===== config.mk =====
export PLATFORM = asap7
export DESIGN_NAME = msk_unmask_serial
export DESIGN_NICKNAME = d
export VERILOG_FILES = /design/src/rtl/msk_unmask_pkg.sv /design/src/rtl/msk_share_shift_reg.sv /design/src/rtl/msk_unmask_serial.sv
export SDC_FILE = /design/constraint.sdc
export NUM_CORES = 1
export LEC_CHECK = 0
export BUFFER_PORTS_ARGS = -buffer_cell BUFx3_ASAP7_75t_R
export CORE_MARGIN = 0.75
export CORE_UTILIZATION = 40
export CORNER = TC
export CTS_BUF_LIST = BUFx8_ASAP7_75t_R
export CTS_CLUSTER_DIAMETER = 40
export DETAILED_ROUTE_END_ITERATION = 12
export HOLD_SLACK_MARGIN = 12.0
export MAX_ROUTING_LAYER = M5
export PLACE_DENSITY = 0.75
export SYNTH_ARGS = -nofsm -noshare
export SYNTH_HDL_FRONTEND = slang
export SYNTH_SLANG_ARGS = --single-unit

===== constraint.sdc =====
# times in ps, capacitances in fF
create_clock -name clk -period 270 [get_ports clk]
set_input_delay 27 -clock clk [delete_from_list [all_inputs] [get_ports clk]]
set_output_delay 27 -clock clk [all_outputs]
set_load 1 [all_outputs]

===== src/rtl/msk_unmask_pkg.sv =====
// Shared constants for the serial share-recombination stage: FSM encoding
// and the counter-width helper.
package msk_unmask_pkg;

  localparam logic [1:0] ST_IDLE = 2'd0;
  localparam logic [1:0] ST_ACC  = 2'd1;
  localparam logic [1:0] ST_DONE = 2'd2;

  // max(1, clog2(n)); a single-bit counter still exists for n <= 2
  function automatic int cnt_width(input int n);
    return (n > 2) ? $clog2(n) : 1;
  endfunction

endpackage


===== src/rtl/msk_share_shift_reg.sv =====
// Share holding register: parallel load with one-share pre-shift, zero-fill
// shift toward share 0, and scrub. Only the bottom share is visible outside.
module msk_share_shift_reg #(
  parameter int d = 2,
  parameter int W = 8
) (
  input  logic           clk,
  input  logic           rst_n,
  input  logic           load,
  input  logic           shift,
  input  logic           clear,
  input  logic [d*W-1:0] din,
  output logic [W-1:0]   bottom
);

  logic [d*W-1:0] share_reg;

  // Share 0 goes straight to the accumulator on load, so it is dropped here
  always_ff @(posedge clk) begin
    if (!rst_n || clear) begin
      share_reg <= '0;
    end else if (load) begin
      share_reg <= din >> W;
    end else if (shift) begin
      share_reg <= share_reg >> W;
    end else begin
      share_reg <= share_reg;
    end
  end

  assign bottom = share_reg[W-1:0];

endmodule


===== src/rtl/msk_unmask_serial.sv =====
// Serial unmasking stage: registers a d-share sharing, XOR-folds one share per
// clock into acc, presents the cleartext on a valid/ready port, then scrubs.
module msk_unmask_serial
  import msk_unmask_pkg::*;
#(
  parameter int d = 2,
  parameter int W = 8
) (
  input  logic           clk,
  input  logic           rst_n,
  input  logic           in_valid,
  output logic           in_ready,
  input  logic [d*W-1:0] in_shares,
  output logic           out_valid,
  input  logic           out_ready,
  output logic [W-1:0]   out_data,
  output logic           busy
);

  localparam int CW = cnt_width(d);
  localparam logic [CW-1:0] CNT_LAST = CW'(d - 1);

  logic [1:0]    state;
  logic [W-1:0]  acc;
  logic [CW-1:0] cnt;
  logic [W-1:0]  bottom;
  logic          accept;
  logic          release_out;

  assign accept      = (state == ST_IDLE) && in_valid;
  assign release_out = (state == ST_DONE) && out_ready;

  msk_share_shift_reg #(
    .d(d),
    .W(W)
  ) u_shift (
    .clk   (clk),
    .rst_n (rst_n),
    .load  (accept),
    .shift (state == ST_ACC),
    .clear (release_out),
    .din   (in_shares),
    .bottom(bottom)
  );

  // FSM, accumulator and share counter
  always_ff @(posedge clk) begin
    if (!rst_n) begin
      state <= ST_IDLE;
      acc   <= '0;
      cnt   <= '0;
    end else begin
      case (state)
        ST_IDLE: begin
          if (in_valid) begin
            acc   <= in_shares[W-1:0];
            cnt   <= CW'(1);
            state <= (d > 1) ? ST_ACC : ST_DONE;
          end
        end
        ST_ACC: begin
          acc <= acc ^ bottom;
          cnt <= cnt + CW'(1);
          if (cnt == CNT_LAST) begin
            state <= ST_DONE;
          end
        end
        ST_DONE: begin
          if (out_ready) begin
            acc   <= '0;
            cnt   <= '0;
            state <= ST_IDLE;
          end
        end
        default: begin
          acc   <= '0;
          cnt   <= '0;
          state <= ST_IDLE;
        end
      endcase
    end
  end

  // Outputs depend on registered state only; partial sums never leak out
  assign in_ready  = (state == ST_IDLE);
  assign out_valid = (state == ST_DONE);
  assign out_data  = out_valid ? acc : '0;
  assign busy      = (state != ST_IDLE);

endmodule


===== asap7_excerpts/config.mk =====
# From asap7/config.mk (excerpt)
# A value set with ?= is a default, which the design's own settings replace.
export DONT_USE_CELLS          = *x1p*_ASAP7* *xp*_ASAP7*
export DONT_USE_CELLS          += SDF* ICG*
export IO_PLACER_H             ?= M4
export IO_PLACER_V             ?= M5
export MIN_ROUTING_LAYER       ?= M2
export MIN_CLK_ROUTING_LAYER   ?= M4
export MAX_ROUTING_LAYER       ?= M7

===== asap7_excerpts/tech.lef =====
# From asap7/lef/asap7_tech_1x_201209.lef (excerpt)
LAYER M2
  TYPE ROUTING ;
  DIRECTION HORIZONTAL ;
  WIDTH 0.018 ;
  PITCH 0.045 0.036 ;
END M2
LAYER M3
  TYPE ROUTING ;
  DIRECTION VERTICAL ;
  PITCH 0.036 ;
  WIDTH 0.018 ;
END M3
LAYER M4
  TYPE ROUTING ;
  DIRECTION HORIZONTAL ;
  PITCH 0.048 ;
  WIDTH 0.024 ;
END M4
LAYER M5
  TYPE ROUTING ;
  DIRECTION VERTICAL ;
  PITCH 0.048 ;
  WIDTH 0.024 ;
END M5
LAYER M6
  TYPE ROUTING ;
  DIRECTION HORIZONTAL ;
  PITCH 0.064 ;
  WIDTH 0.032 ;
END M6
LAYER M7
  TYPE ROUTING ;
  DIRECTION VERTICAL ;
  PITCH 0.064 ;
  WIDTH 0.032 ;
  TYPE ROUTING ;
  DIRECTION VERTICAL ;
END M7
# From asap7/lef/asap7sc7p5t_28_R_1x_220121a.lef (excerpt)
SITE asap7sc7p5t
  CLASS CORE ;
  SIZE 0.054 BY 0.270 ;
END asap7sc7p5t

===== asap7_excerpts/setRC.tcl =====
# From asap7/setRC.tcl (excerpt)
# Resistance in kohm and capacitance in fF, per um of wire. Final timing uses extracted values instead.
set_layer_rc -layer M2 -resistance 4.62311E-02 -capacitance 1.84542E-01
set_layer_rc -layer M3 -resistance 3.63251E-02 -capacitance 1.53955E-01
set_layer_rc -layer M4 -resistance 2.03083E-02 -capacitance 1.89434E-01
set_layer_rc -layer M5 -resistance 1.93005E-02 -capacitance 1.71593E-01
set_layer_rc -layer M6 -resistance 1.18619E-02 -capacitance 1.76146E-01
set_layer_rc -layer M7 -resistance 1.25311E-02 -capacitance 1.47030E-01
set_wire_rc -signal -resistance 3.23151E-02 -capacitance 1.73323E-01
set_wire_rc -clock -resistance 5.13971E-02 -capacitance 1.44549E-01

===== asap7_excerpts/cells.lib =====
/* Excerpt of the cell library that the flow read, with its values unchanged. It holds, for a
   selection of cell families, the type with the most instances after synthesis (run 1). It also
   covers part of the worst setup path after synthesis (run 1). Delay tables are given for some arcs
   of that path. The other tables are samples, cut to their first index points. Units and nominal
   conditions, the same in each file, are given once. Other cells, attributes and tables are
   omitted. */
/* asap7/lib/NLDM/asap7sc7p5t_AO_RVT_TT_nldm_211120.lib.gz */
library (asap7sc7p5t_AO_RVT_TT_nldm_211120) {
  delay_model : table_lookup;
  capacitive_load_unit (1,ff);
  leakage_power_unit : "1pW";
  time_unit : "1ps";
  voltage_unit : "1V";
  nom_temperature : 25;
  nom_voltage : 0.7;
  operating_conditions (PVT_0P7V_25C) {
    process : 1;
    temperature : 25;
    voltage : 0.7;
  }
  cell (AO32x1_ASAP7_75t_R) {
    area : 0.11664;
    leakage_power () {
      value : 118.948;
    }
    pin (Y) {
      direction : output;
      function : "(A1 * A2 * A3) + (B1 * B2)";
      max_capacitance : 46.08;
    }
    pin (A1) {
      direction : input;
      capacitance : 0.502399;
      rise_capacitance : 0.498511;
      fall_capacitance : 0.502399;
    }
    pin (A2) {
      direction : input;
      capacitance : 0.416872;
      rise_capacitance : 0.416872;
      fall_capacitance : 0.413182;
    }
    pin (A3) {
      direction : input;
      capacitance : 0.465327;
      rise_capacitance : 0.465327;
      fall_capacitance : 0.461051;
    }
    pin (B1) {
      direction : input;
      capacitance : 0.443051;
      rise_capacitance : 0.443051;
      fall_capacitance : 0.443037;
    }
    pin (B2) {
      direction : input;
      capacitance : 0.401133;
      rise_capacitance : 0.401133;
      fall_capacitance : 0.395474;
    }
  }
}
/* asap7/lib/NLDM/asap7sc7p5t_INVBUF_RVT_TT_nldm_220122.lib.gz */
library (asap7sc7p5t_INVBUF_RVT_TT_nldm_211120) {
  lu_table_template (delay_template_7x7_x1) {
    variable_1 : input_net_transition;
    variable_2 : total_output_net_capacitance;
  }
  cell (BUFx3_ASAP7_75t_R) {
    area : 0.08748;
    pin (Y) {
      direction : output;
      function : "A";
      max_capacitance : 92.16;
      timing () {
        related_pin : "A";
        timing_sense : positive_unate;
        timing_type : combinational;
        cell_fall (delay_template_7x7_x1) {
          index_1 ("5, 10, 20, 40, 80, 160, 320");
          index_2 ("1.44, 2.88, 5.76, 11.52, 23.04, 46.08, 92.16");
          values ( \
            "16.6395, 18.8667, 22.6254, 29.2754, 41.9648, 67.0208, 116.975", \
            "18.3329, 20.5664, 24.3236, 30.9962, 43.6936, 68.7655, 118.733", \
            "22.0225, 24.2364, 27.9728, 34.4761, 47.1618, 72.2073, 122.171", \
            "28.2286, 30.5576, 34.4179, 41.1153, 53.6814, 78.6843, 128.637", \
            "36.802, 39.3076, 43.3931, 50.3196, 63.009, 88.0221, 137.98", \
            "48.5232, 51.374, 55.7983, 62.9923, 75.8811, 100.929, 150.946", \
            "64.3952, 67.6884, 72.6856, 80.5673, 93.6845, 118.575, 168.232" \
          );
        }
      }
    }
    pin (A) {
      direction : input;
      capacitance : 0.62959;
      rise_capacitance : 0.62959;
      fall_capacitance : 0.629566;
    }
  }
  cell (INVx1_ASAP7_75t_R) {
    area : 0.04374;
    leakage_power () {
      value : 51.1588;
    }
    pin (Y) {
      direction : output;
      function : "!A";
      max_capacitance : 46.08;
    }
    pin (A) {
      direction : input;
      capacitance : 0.619928;
      rise_capacitance : 0.619928;
      fall_capacitance : 0.619647;
    }
  }
}
/* asap7/lib/NLDM/asap7sc7p5t_OA_RVT_TT_nldm_211120.lib.gz */
library (asap7sc7p5t_OA_RVT_TT_nldm_211120) {
  lu_table_template (delay_template_7x7_x1) {
    variable_1 : input_net_transition;
    variable_2 : total_output_net_capacitance;
  }
  power_lut_template (power_template_7x7_x1) {
    variable_1 : input_transition_time;
    variable_2 : total_output_net_capacitance;
  }
  cell (OA21x2_ASAP7_75t_R) {
    area : 0.10206;
    leakage_power () {
      value : 177.822;
    }
    pin (Y) {
      direction : output;
      function : "(A1 * B) + (A2 * B)";
      max_capacitance : 92.16;
      timing () {
        related_pin : "A2";
        timing_sense : positive_unate;
        timing_type : combinational;
        cell_rise (delay_template_7x7_x1) {
          index_1 ("5, 10, 20, 40, 80, 160, 320");
          index_2 ("1.44, 2.88, 5.76, 11.52, 23.04, 46.08, 92.16");
          values ( \
            "20.4887, 24.1613, 30.5242, 42.2934, 65.2524, 110.895, 202.052", \
            "21.9589, 25.6327, 31.9927, 43.7654, 66.7226, 112.372, 203.535", \
            "25.0815, 28.7889, 35.1427, 46.9353, 69.8954, 115.543, 206.698", \
            "30.4579, 34.2161, 40.6171, 52.3912, 75.3931, 120.895, 212.078", \
            "37.5219, 41.3087, 47.7612, 59.6693, 82.7728, 128.479, 219.645", \
            "46.9983, 50.9958, 57.5729, 69.4294, 92.5003, 138.457, 229.699", \
            "59.203, 63.6629, 70.8794, 82.654, 105.725, 151.373, 243.092" \
          );
        }
      }
      internal_power () {
        related_pin : "B";
        when : "(!A1 * A2)";
        rise_power (power_template_7x7_x1) {
          index_1 ("5, 10");
          index_2 ("1.44, 2.88");
          values ( \
            "0.171632, 0.179926", \
            "0.167973, 0.176017" \
          );
        }
      }
    }
    pin (A1) {
      direction : input;
      capacitance : 0.554684;
      rise_capacitance : 0.547145;
      fall_capacitance : 0.554684;
    }
    pin (A2) {
      direction : input;
      capacitance : 0.584891;
      rise_capacitance : 0.583924;
      fall_capacitance : 0.584891;
    }
    pin (B) {
      direction : input;
      capacitance : 0.572654;
      rise_capacitance : 0.572654;
      fall_capacitance : 0.565111;
    }
  }
}
/* asap7/lib/NLDM/asap7sc7p5t_SEQ_RVT_TT_nldm_220123.lib */
library (asap7sc7p5t_SEQ_RVT_TT_nldm_220123) {
  power_lut_template (passive_power_template_7x1) {
    variable_1 : input_transition_time;
  }
  cell (DFFHQNx1_ASAP7_75t_R) {
    area : 0.2916;
    leakage_power () {
      value : 229.737;
    }
    pin (QN) {
      direction : output;
      function : "IQN";
      max_capacitance : 46.08;
    }
    pin (CLK) {
      direction : input;
      capacitance : 0.474736;
      rise_capacitance : 0.474467;
      fall_capacitance : 0.474736;
      internal_power () {
        when : "(!D * !QN)";
        fall_power (passive_power_template_7x1) {
          index_1 ("5, 10");
          values ( \
            "0.573837, 0.570405" \
          );
        }
      }
    }
    pin (D) {
      direction : input;
      capacitance : 0.558822;
      rise_capacitance : 0.558822;
      fall_capacitance : 0.555706;
    }
    ff (IQN,IQNN) {
      clocked_on : "CLK";
      next_state : "!D";
    }
  }
}
/* asap7/lib/NLDM/asap7sc7p5t_SIMPLE_RVT_TT_nldm_211120.lib.gz */
library (asap7sc7p5t_SIMPLE_RVT_TT_nldm_211120) {
  cell (AND3x1_ASAP7_75t_R) {
    area : 0.08748;
    leakage_power () {
      value : 100.76;
    }
    pin (Y) {
      direction : output;
      function : "(A * B * C)";
      max_capacitance : 46.08;
    }
    pin (A) {
      direction : input;
      capacitance : 0.589755;
      rise_capacitance : 0.589102;
      fall_capacitance : 0.589755;
    }
    pin (B) {
      direction : input;
      capacitance : 0.553015;
      rise_capacitance : 0.553015;
      fall_capacitance : 0.541101;
    }
    pin (C) {
      direction : input;
      capacitance : 0.55229;
      rise_capacitance : 0.55229;
      fall_capacitance : 0.539277;
    }
  }
}

Word-level counts from Yosys, hierarchy flattened
Cells that the tools add are included.
{"block": "totals", "ff_bits": 19, "inputBits": 20}
{"block": "op_classes", "n_reduce_logical": 9, "add_sub_neg": 1, "muxes": 13, "n_eq_ne": 5, "bitwise_logic": 1}
{"cell": "8-bit two-way mux", "n": 5}
{"cell": "8-bit one-hot mux with 3 select lines", "n": 1}
{"cell": "8-bit bitwise XOR", "n": 1}
{"cell": "2-bit two-way mux", "n": 3}
{"cell": "2-bit one-hot mux with 3 select lines", "n": 1}
{"cell": "2-bit != test, second input constant", "n": 2}
{"cell": "2-bit nonzero test", "n": 2}
{"cell": "1-bit one-hot mux with 3 select lines", "n": 1}
{"cell": "3-bit AND reduction", "n": 1}
{"cell": "2-bit by 1-bit equality test with 1-bit output, second input constant", "n": 1}
{"cell": "2-bit equality test, second input constant", "n": 1}
{"cell": "1-bit logical AND", "n": 2}
{"cell": "2-bit logical NOT", "n": 1}
{"cell": "1-bit two-way mux", "n": 2}
{"cell": "2-bit by 1-bit != test with 1-bit output, second input constant", "n": 1}
{"cell": "2-bit AND reduction", "n": 1}
{"cell": "1-bit adder, second input constant", "n": 1}
{"cell": "1-bit logical NOT", "n": 1}
{"cell": "1-bit logical OR", "n": 1}

Logic depth before layout (Yosys ltp)
Gate-level depths: netlist (run 1).
{"block": "logic_depth", "ltp_word": 3, "ltp_mapped": 6, "ltp_nobuf": 5}

Hierarchy
From an unflattened synthesis (run 1), not the netlist that was laid out.
{"block": "unflattened", "cells_unflattened": 148, "area_unflattened_um2": 17.554}
{"module": "msk_unmask_serial", "seq_area_each_um2": 3.208, "instances": 1, "area_each_um2": 11.810, "cells_per_inst": 105}
{"module": "msk_share_shift_reg", "seq_area_each_um2": 2.333, "instances": 1, "area_each_um2": 5.745, "cells_per_inst": 43}

Least setup slack after synthesis (run 1)
Ideal clock, no wire load.
{"block": "synth_timing", "path_kind": "reg2reg", "start": "register state[0]", "end": "register u_shift.share_reg[0]", "arrival_ps": 192.0, "setup_time_ps": 17.8, "setup_slack_ps": 60.2, "n_path_buf": 1, "period_less_slack_ps": 209.8, "stages_incl_launch_ff": 6, "t_required_ps": 252.2, "path_cell_list": "DFFHQNx1 -> INVx1 -> BUFx3 -> NAND2x1 -> AND3x1 -> OA21x2"}
{"block": "synth_via", "elab_chain_len": 3, "elab_cells_between_ends": 8, "cone_classes": "eq/ne (2); mux (1); reduce/logical (5)"}
{"element": "from (decl)", "line": "msk_unmask_serial.sv:23", "source": "logic [1:0] state;"}
{"element": "from (signal assigned)", "line": "msk_unmask_serial.sv:58", "source": "state <= (d > 1) ? ST_ACC : ST_DONE;"}
{"element": "2-bit logical NOT or 2-bit equality test (tied branches)", "line": "msk_unmask_serial.sv:30, msk_unmask_serial.sv:31"}
{"element": "1-bit logical AND, on equally long branches", "line": "msk_unmask_serial.sv:30, msk_unmask_serial.sv:31"}
{"element": "8-bit two-way mux (tied with other cells)", "line": "msk_share_shift_reg.sv:22", "source": "end else if (load) begin"}
{"element": "to (signal assigned)", "line": "msk_share_shift_reg.sv:23", "source": "share_reg <= din >> W;"}
{"element": "to (signal assigned)", "line": "msk_share_shift_reg.sv:25", "source": "share_reg <= share_reg >> W;"}
{"element": "to (signal assigned)", "line": "msk_share_shift_reg.sv:27", "source": "share_reg <= share_reg;"}
{"element": "to (decl)", "line": "msk_share_shift_reg.sv:16", "source": "logic [d*W-1:0] share_reg;"}
Several ways; a longest one is shown, not always the timed one.
A chain may end at the register's enable or synchronous reset.

Final worst setup path (run 1)
{"block": "layout_timing", "start": "register state[1]", "end": "output out_valid"}
{"block": "layout_via", "elab_chain_len": 1}
{"element": "2-bit equality test", "line": "msk_unmask_serial.sv:86", "source": "assign out_valid = (state == ST_DONE);"}
{"element": "to (decl)", "line": "msk_unmask_serial.sv:14", "source": "output logic out_valid,"}
Every way passes these cells.

Cells and area after synthesis (run 1), for the excerpt's cell types
{"cell_type": "INVx1", "n": 20, "area_um2": 0.875}
{"cell_type": "DFFHQNx1", "n": 19, "area_um2": 5.540}
{"cell_type": "OA21x2", "n": 17, "area_um2": 1.735}
{"cell_type": "AND3x1", "n": 16, "area_um2": 1.400}
{"cell_type": "AO32x1", "n": 8, "area_um2": 0.933}
{"cell_type": "BUFx3", "n": 4, "area_um2": 0.350}
{"cell_type": "other types (13)", "n": 45, "area_um2": 4.403}
{"cell_type": "total", "n": 129, "area_um2": 15.236}

Cell delays on the worst setup path before layout (run 1)
Ideal clock, no wire load.
{"block": "synth_path_start", "path_kind": "reg2reg", "launch_clock_arrival_ps": 0.0}
{"cell_type": "DFFHQNx1", "pins": "CLK->QN", "edge_in_out": "rise->rise", "input_transition_ps": 0.0, "fanout": 5, "load_fF": 4.32, "cell_delay_ps": 64.6}
{"cell_type": "INVx1", "pins": "A->Y", "edge_in_out": "rise->fall", "input_transition_ps": 49.0, "fanout": 2, "load_fF": 1.20, "cell_delay_ps": 17.5}
{"cell_type": "BUFx3", "pins": "A->Y", "edge_in_out": "fall->fall", "input_transition_ps": 19.3, "fanout": 10, "load_fF": 5.83, "cell_delay_ps": 27.8}
{"cell_type": "NAND2x1", "pins": "B->Y", "edge_in_out": "fall->rise", "input_transition_ps": 17.7, "fanout": 9, "load_fF": 5.40, "cell_delay_ps": 31.9}
{"cell_type": "AND3x1", "pins": "C->Y", "edge_in_out": "rise->rise", "input_transition_ps": 54.3, "fanout": 1, "load_fF": 0.58, "cell_delay_ps": 29.8}
{"cell_type": "OA21x2", "pins": "A2->Y", "edge_in_out": "rise->rise", "input_transition_ps": 12.4, "fanout": 1, "load_fF": 0.56, "cell_delay_ps": 20.5}
{"block": "synth_capture", "arrival_ps": 192.0, "t_required_ps": 252.2, "setup_slack_ps": 60.2}

==> out/metrics.csv, run 1 <==
metric,value,unit
run_status,finished clean,
dr.first_iter.drc_count,31,
floorplan.die_area,58.84,um2
fin_total_pwr,0.2159,mW
multiInputGateArea,8.004,um2
synth.yosys.seq_area_share,36.36,%
drt_first_pass_iters,4,
levels_on_crit_path,5,
critical_path.slowest_cell,DFFHQNx2_ASAP7_75t_R,
clock_tree_from_tritoncts,done,
critical_path_sink_type,primary output,
worst-slew-pin-transition,91.85,ps
post-dp-hpwl,233.2,um
cp_max_fo,11,
gp_congestion,0.5284,
wire_per_inst,1.579,um
start_kind,register,
top_level_ports,31,
final_antenna_net_count,0,
dieHeight,7.671,um
clock_skew,2.028,ps
timing_hold_violations_final,0,
drc,0,
grt_start_max_net_pins,21,
finalSetupViolCount,0,
cts.path.max_buffers,2,
path_class,reg2out,
finalWorstPathRequiredPeriod,259.5,ps
globalRouteOverflowTotal,0,
clk_latency,45,ps
report.final.slew_viol_count,0,
core_region_area,36.57,um2
floorplan.rows,22,
static-leakage-power,18.80,nW
yosysWarnings,1,
area.growth.synth_to_final,26.99,%
worst_ep_arrival_time,233,ps
maxCapViolations,0,
critPathBufInv,4,
layout-drive-gt1-share,52.53,%
routed-via-count,1280,
vias_in_the_first_global_route,1248,
period_share,96.12,%
detailed_route_vias_per_instance,6.337,
synth_fp_nets,149,
root_buffer,BUFx8_ASAP7_75t_R,
largest_area_contributor_in_the_netlist,DFFHQNx1_ASAP7_75t_R,
post-synth-top-count-cell,INVx1_ASAP7_75t_R,
floorplan.initialDensity,41.67,%
rsz_0062_raised_after_global_routing,false,
die_x,7.671,um
category_of_cells_accounting_for_the_largest_share_of_critical_path_delay,buffers and inverters,
timing.hold.worst_path_depth,3,
fin_tns_setup,0,ps
diodes,0,
synth_async_sr_flop_share,0,%
yosys-top-cells-area,"DFFHQNx1_ASAP7_75t_R, OA21x2_ASAP7_75t_R, AND3x1_ASAP7_75t_R",
clock_transition_time_at_the_flip_flop_clock_pins_of_the_worst_setup_and_hold_paths,16,ps
regArea,5.555,um2
design.final.nets,179,
synth.cell_area,15.24,um2
max_freq,3853,MHz
fill_cells,203,
finalWirelength,319,um
timing.reg2reg.worst_path_depth,4,
ys_top_cells_by_count,"INVx1_ASAP7_75t_R, DFFHQNx1_ASAP7_75t_R, OA21x2_ASAP7_75t_R",
cts.sinks,19,
holdCritPathClass,in2reg,
postSynth.topFlopCell,DFFHQNx1_ASAP7_75t_R,
critical-path-max-stage-delay,76,ps
timing.slew.headroom,71.30,%
port_buffers,30,
groute.usage.overall,9.095,%
cts_made_buffers,3,
synth_seq_cells,19,
worst_ir_drop_vdd,3.753,mV
power.density_cell_area,11160,nW/um2
timing.critical_path.cells,BUFx6f -> INVx2 -> NAND2x1 -> INVx1 -> BUFx3,
post_synth_num_cell_types,19,
cts_htree_levels,1,
synth_cells,129,
grt_first_pass_wirelength,522,um
synth_largest_type_area_fraction,36.36,%
post_synth.cell_area_avg,0.1181,um2
cp.required,243,ps
==> tightest hold or removal path, cell delays in order <==
cell and delay (ps):
BUFx3_ASAP7_75t_R 13, AND2x2_ASAP7_75t_R 18, OA21x2_ASAP7_75t_R 22
==> final timing paths <==
check                    start                   end  slack [ps]
hold / removal    in_shares[9]  u_shift.share_reg[1]          21
hold reg to reg            cnt              state[1]          73
setup reg to reg      state[0]                acc[5]          15
setup / recovery      state[1]             out_valid          10
==> placed cells by master (no fill, tap or decap), drive strengths merged <==
cell type   n
OA211       1
OAI22       1
OA21       17
AND3       18
AND2       12
BUF        36
AO21       10
NAND2       5
AO32        8
INV        23
AND4        8
DFFHQN     19
==> metrics by stage <==
step / utilization (%) / hold WS (ps) / cells / cell area, um2 / worst slack [ps]
floorplan: - / 39.12 / 129 / 15.24 / 60.17
global placement: 50.92 / 57.01 / 197 / 18.62 / 16.11
detailed placement: 50.92 / 56.58 / 197 / 18.62 / 5.660
CTS: 52.71 / 21.99 / 202 / 19.27 / 5.624
global route: 52.91 / 21.28 / 202 / 19.35 / 3.386
finish: 52.91 / 21.24 / 202 / 19.35 / 10.47
==> power by group <==
group,switching (mW),internal (mW)
registers,0.00523,0.0935
clock network,0.0276,0.0388
logic,0.0239,0.0269
==> cell families after synthesis <==
group / count (synthesis) / synth area share [%]
buf+inv: 30 / 11.48
simple gates: 43 / 26.41
flops: 19 / 36.36
compound gates: 37 / 25.74
==> final cells by class <==
cell class	count	area share, %
repair buffers	33	15.15
well taps	44	6.631
multi-input cells	80	41.37
clock buffers	3	2.713
inverters	22	5.124
clock inverters	1	0.3014
flip-flops and latches	19	28.71
==> per-layer routing <==
layer  wire length (um)  global-route usage, %
M7                    0                      -
M6                    0                      -
M5                   13                  2.276
M4                   25                  2.010
M3                  161                  14.96
M2                  118                  14.46
==> timing repair <==
action | 4_1_cts | 5_1_grt
hold buffers | 1 | 0
setup endpoints to repair | 0 | 9
gates resized for setup | 0 | 2
endpoints found under the hold margin | 1 | 0
setup buffers | 0 | 0
(Power assumes the default switching activity.)
==> run 2, diff against run 1 <==
- PLACE_DENSITY: 0.75 -> 0.74
- SYNTH_HIERARCHICAL: default -> 1
- SYNTH_MINIMUM_KEEP_SIZE: default -> 0
==> run 2 against run 1 <==
Critical endpoint is now out_data[2]. Count of clock-buffer cells in the layout stayed put. Synthesized cell count is 15% higher. Clock skew is 0.81 ps lower. Die area is 12% higher. Total power is 6.8% higher. Highest routed layer unchanged. Worst setup slack better by 25 ps. Global-route usage is 0.17 points lower. Hold slack worse by 9.3 ps. Final cell count is 14% higher. Clock power hardly changed.
==> out/metrics.csv, run 2 <==
metric,value,unit,change
run_status,finished clean,,
synth_largest_type_area_fraction,31.56,%,-4.8 points
clk_latency,44,ps,about the same
fin_total_pwr,0.2306,mW,+6.8%
die_x,8.124,um,+5.9%
routed-via-count,1435,,+12%
critical_path_sink_type,primary output,,
vias_in_the_first_global_route,1395,,+12%
cts_htree_levels,1,,unchanged
drc,0,,unchanged
cp_max_fo,13,,+2
synth_seq_cells,19,,unchanged
floorplan.rows,24,,+9.1%
clock_tree_from_tritoncts,done,,
largest_area_contributor_in_the_netlist,DFFHQNx1_ASAP7_75t_R,,
yosysWarnings,33,,+32
ys_top_cells_by_count,"INVx1_ASAP7_75t_R, DFFHQNx1_ASAP7_75t_R, AND3x1_ASAP7_75t_R",,
power.density_cell_area,10470,nW/um2,-6.2%
synth_fp_nets,168,,+13%
cts_made_buffers,3,,unchanged
power.net_switching,0.06588,mW,+16%
postSynth.topFlopCell,DFFHQNx1_ASAP7_75t_R,,
final_antenna_net_count,0,,unchanged
wire_per_inst,1.500,um,-5.0%
layout.cells.most_common,BUFx3_ASAP7_75t_R,,
post-synth-top-count-cell,INVx1_ASAP7_75t_R,,
post-dp-hpwl,261.7,um,+12%
period_share,86.71,%,-9.4 points
finalSetupViolCount,0,,unchanged
cts.path.max_buffers,2,,unchanged
worst_ep_arrival_time,207,ps,-25 ps
p_int,0.1647,mW,+3.5%
layout-drive-gt1-share,37.91,%,-15 points
drt_first_pass_iters,4,,unchanged
max_freq,4271,MHz,+11%
static-leakage-power,19.08,nW,+1.5%
gp_congestion,0.5455,,+3.2%
finalWorstPathRequiredPeriod,234.1,ps,-25.41 ps
detailed_route_vias_per_instance,6.239,,-1.5%
grt_start_max_net_pins,29,,+38%
diodes,0,,unchanged
start_kind,register,,
maxCapViolations,0,,unchanged
globalRouteOverflowTotal,0,,unchanged
yosys-top-cells-area,"DFFHQNx1_ASAP7_75t_R, AND3x1_ASAP7_75t_R, AOI211x1_ASAP7_75t_R",,
timing.hold.ws,11.93,ps,-9.307 ps
stdcell_count,230,,+14%
synth.yosys.seq_area_share,31.56,%,-4.8 points
holdCritPathClass,in2reg,,
core_region_area,42.69,um2,+17%
timing.slew.headroom,72.84,%,+1.5 points
floorplan.die_area,66.00,um2,+12%
clock_skew,1.222,ps,-0.8062 ps
cts_resized,0,,unchanged
finalWirelength,345,um,+8.2%
place_inst,220,,+12%
commonest_cells_after_routing_fill_and_taps_aside,"BUFx3_ASAP7_75t_R, INVx1_ASAP7_75t_R, DFFHQNx1_ASAP7_75t_R",,
clock_transition_time_at_the_flip_flop_clock_pins_of_the_worst_setup_and_hold_paths,15,ps,about the same
floorplan.initialDensity,41.12,%,-0.55 points
cts.hold.buffers_added,6,,+5
report.final.slew_viol_count,0,,unchanged
post_synth_num_cell_types,18,,-1
cts.repair_timing.setup_buffer_count,0,,unchanged
root_buffer,BUFx8_ASAP7_75t_R,,
worst-slew-pin-transition,86.91,ps,-4.935 ps
synth_async_sr_flop_share,0,%,unchanged
area.growth.synth_to_final,25.50,%,
share_comb_of_total_power,27.5,%,+4.0 points
cp.required,243,ps,about the same
timing_hold_violations_final,0,,unchanged
power.share.clock,28.8,%,-1.9 points
dr.first_iter.drc_count,62,,+100%
grt_first_pass_wirelength,598,um,+15%
dieHeight,8.124,um,+5.9%
design.final.nets,203,,+13%
cts.sinks,19,,unchanged
synth_cells,148,,+15%
fill_cells,233,,+15%
worst_ir_drop_vdd,2.766,mV,-26%
groute.usage.overall,8.922,%,-0.17 points
synth.cell_area,17.55,um2,+15%
top_level_ports,31,,unchanged
pwr-share-seq,43.7,%,-2.0 points
fin_tns_setup,0,ps,unchanged
port_buffers,30,,unchanged
post_synth.cell_area_avg,0.1186,um2,+0.42%
p_sw_share,28.56,%,+2.3 points
rsz_0062_raised_after_global_routing,false,,
path_class,reg2out,,
==> run 2: cell types whose count changed in the layout (fill, tap and decap cells not counted), moves of 5 or more <==
cell	before	now
AO21x2_ASAP7_75t_R	8	0
NAND2x1_ASAP7_75t_R	2	10
AND4x1_ASAP7_75t_R	8	0
AND5x1_ASAP7_75t_R	0	8
OR3x1_ASAP7_75t_R	0	10
OA21x2_ASAP7_75t_R	17	0
AOI211x1_ASAP7_75t_R	0	8
BUFx2_ASAP7_75t_R	1	6
AO221x2_ASAP7_75t_R	0	8
INVx1_ASAP7_75t_R	20	29
==> run 2: path summary, 6_finish.rpt <==
path / to / slack [ps] / cells past startpoint / from
min: u_shift/share_reg[4] / 12 / 3 / in_shares[12]
max: out_data[2] / 36 / 3 / state[1]
min reg2reg: state[1] / 72 / 2 / cnt
max reg2reg: u_shift/share_reg[2] / 44 / 4 / state[1]
==> run 2: area by class of cell <==
| cell class | instances | area [um2] | share of cell area [%] |
|---|---|---|---|
| multi-input cells | 87 | 9.623 | 43.68 |
| well taps | 48 | 1.400 | 6.353 |
| clock buffers | 3 | 0.5249 | 2.383 |
| flip-flops and latches | 19 | 5.540 | 25.15 |
| inverters | 31 | 1.385 | 6.287 |
| clock inverters | 1 | 0.05832 | 0.2647 |
| repair buffers | 41 | 3.499 | 15.88 |
==> run 2: critical path: stages, from the launching register on <==
cell and delay (ps):
DFFHQNx1_ASAP7_75t_R 71, INVx2_ASAP7_75t_R 40, AND3x1_ASAP7_75t_R 33, BUFx3_ASAP7_75t_R 18
==> run 2: metrics by stage <==
stage | setup WS, ps | utilization, % | area, um2
2_1_floorplan | 54.08 | - | 17.55
3_3_place_gp | 48.18 | 49.21 | 21.01
3_5_place_dp | 45.47 | 49.21 | 21.01
4_1_cts | 34.90 | 51.61 | 22.03
5_1_grt | 26.34 | 51.61 | 22.03
6_report | 35.88 | 51.61 | 22.03
==> run 2: power groups by stage <==
| stage | Clock, mW | Sequential [mW] | Combinational (mW) |
|---|---|---|---|
| 4_1_cts | 0.0673 | 0.101 | 0.0636 |
| 5_1_grt | 0.0694 | 0.101 | 0.0673 |
| 6_report | 0.0664 | 0.101 | 0.0634 |
| 2_1_floorplan | 0 | 0.103 | 0.0496 |
| 3_5_place_dp | 0 | 0.103 | 0.0620 |
| 3_3_place_gp | 0 | 0.103 | 0.0607 |
==> run 2: routing by layer <==
layer / vias up / track usage (%) / part of all wire (%) / routed length (um)
M3: 84 / 13.77 / 48 / 167
M6: 0 / - / 0 / 0
M2: 744 / 15.79 / 42 / 145
M5: 0 / 2.042 / 2.6 / 9
M4: 13 / 1.438 / 6.4 / 22
M1: 594 / - / - / -
M7: - / - / 0 / 0
==> run 2: logic make-up after synthesis <==
group / count (synthesis) / synth area share (%)
and+or+nand+nor: 58 / 30.23
AOI/OAI and AO/OA: 29 / 24.58
DFF: 19 / 31.56
buffers and inverters: 42 / 13.62
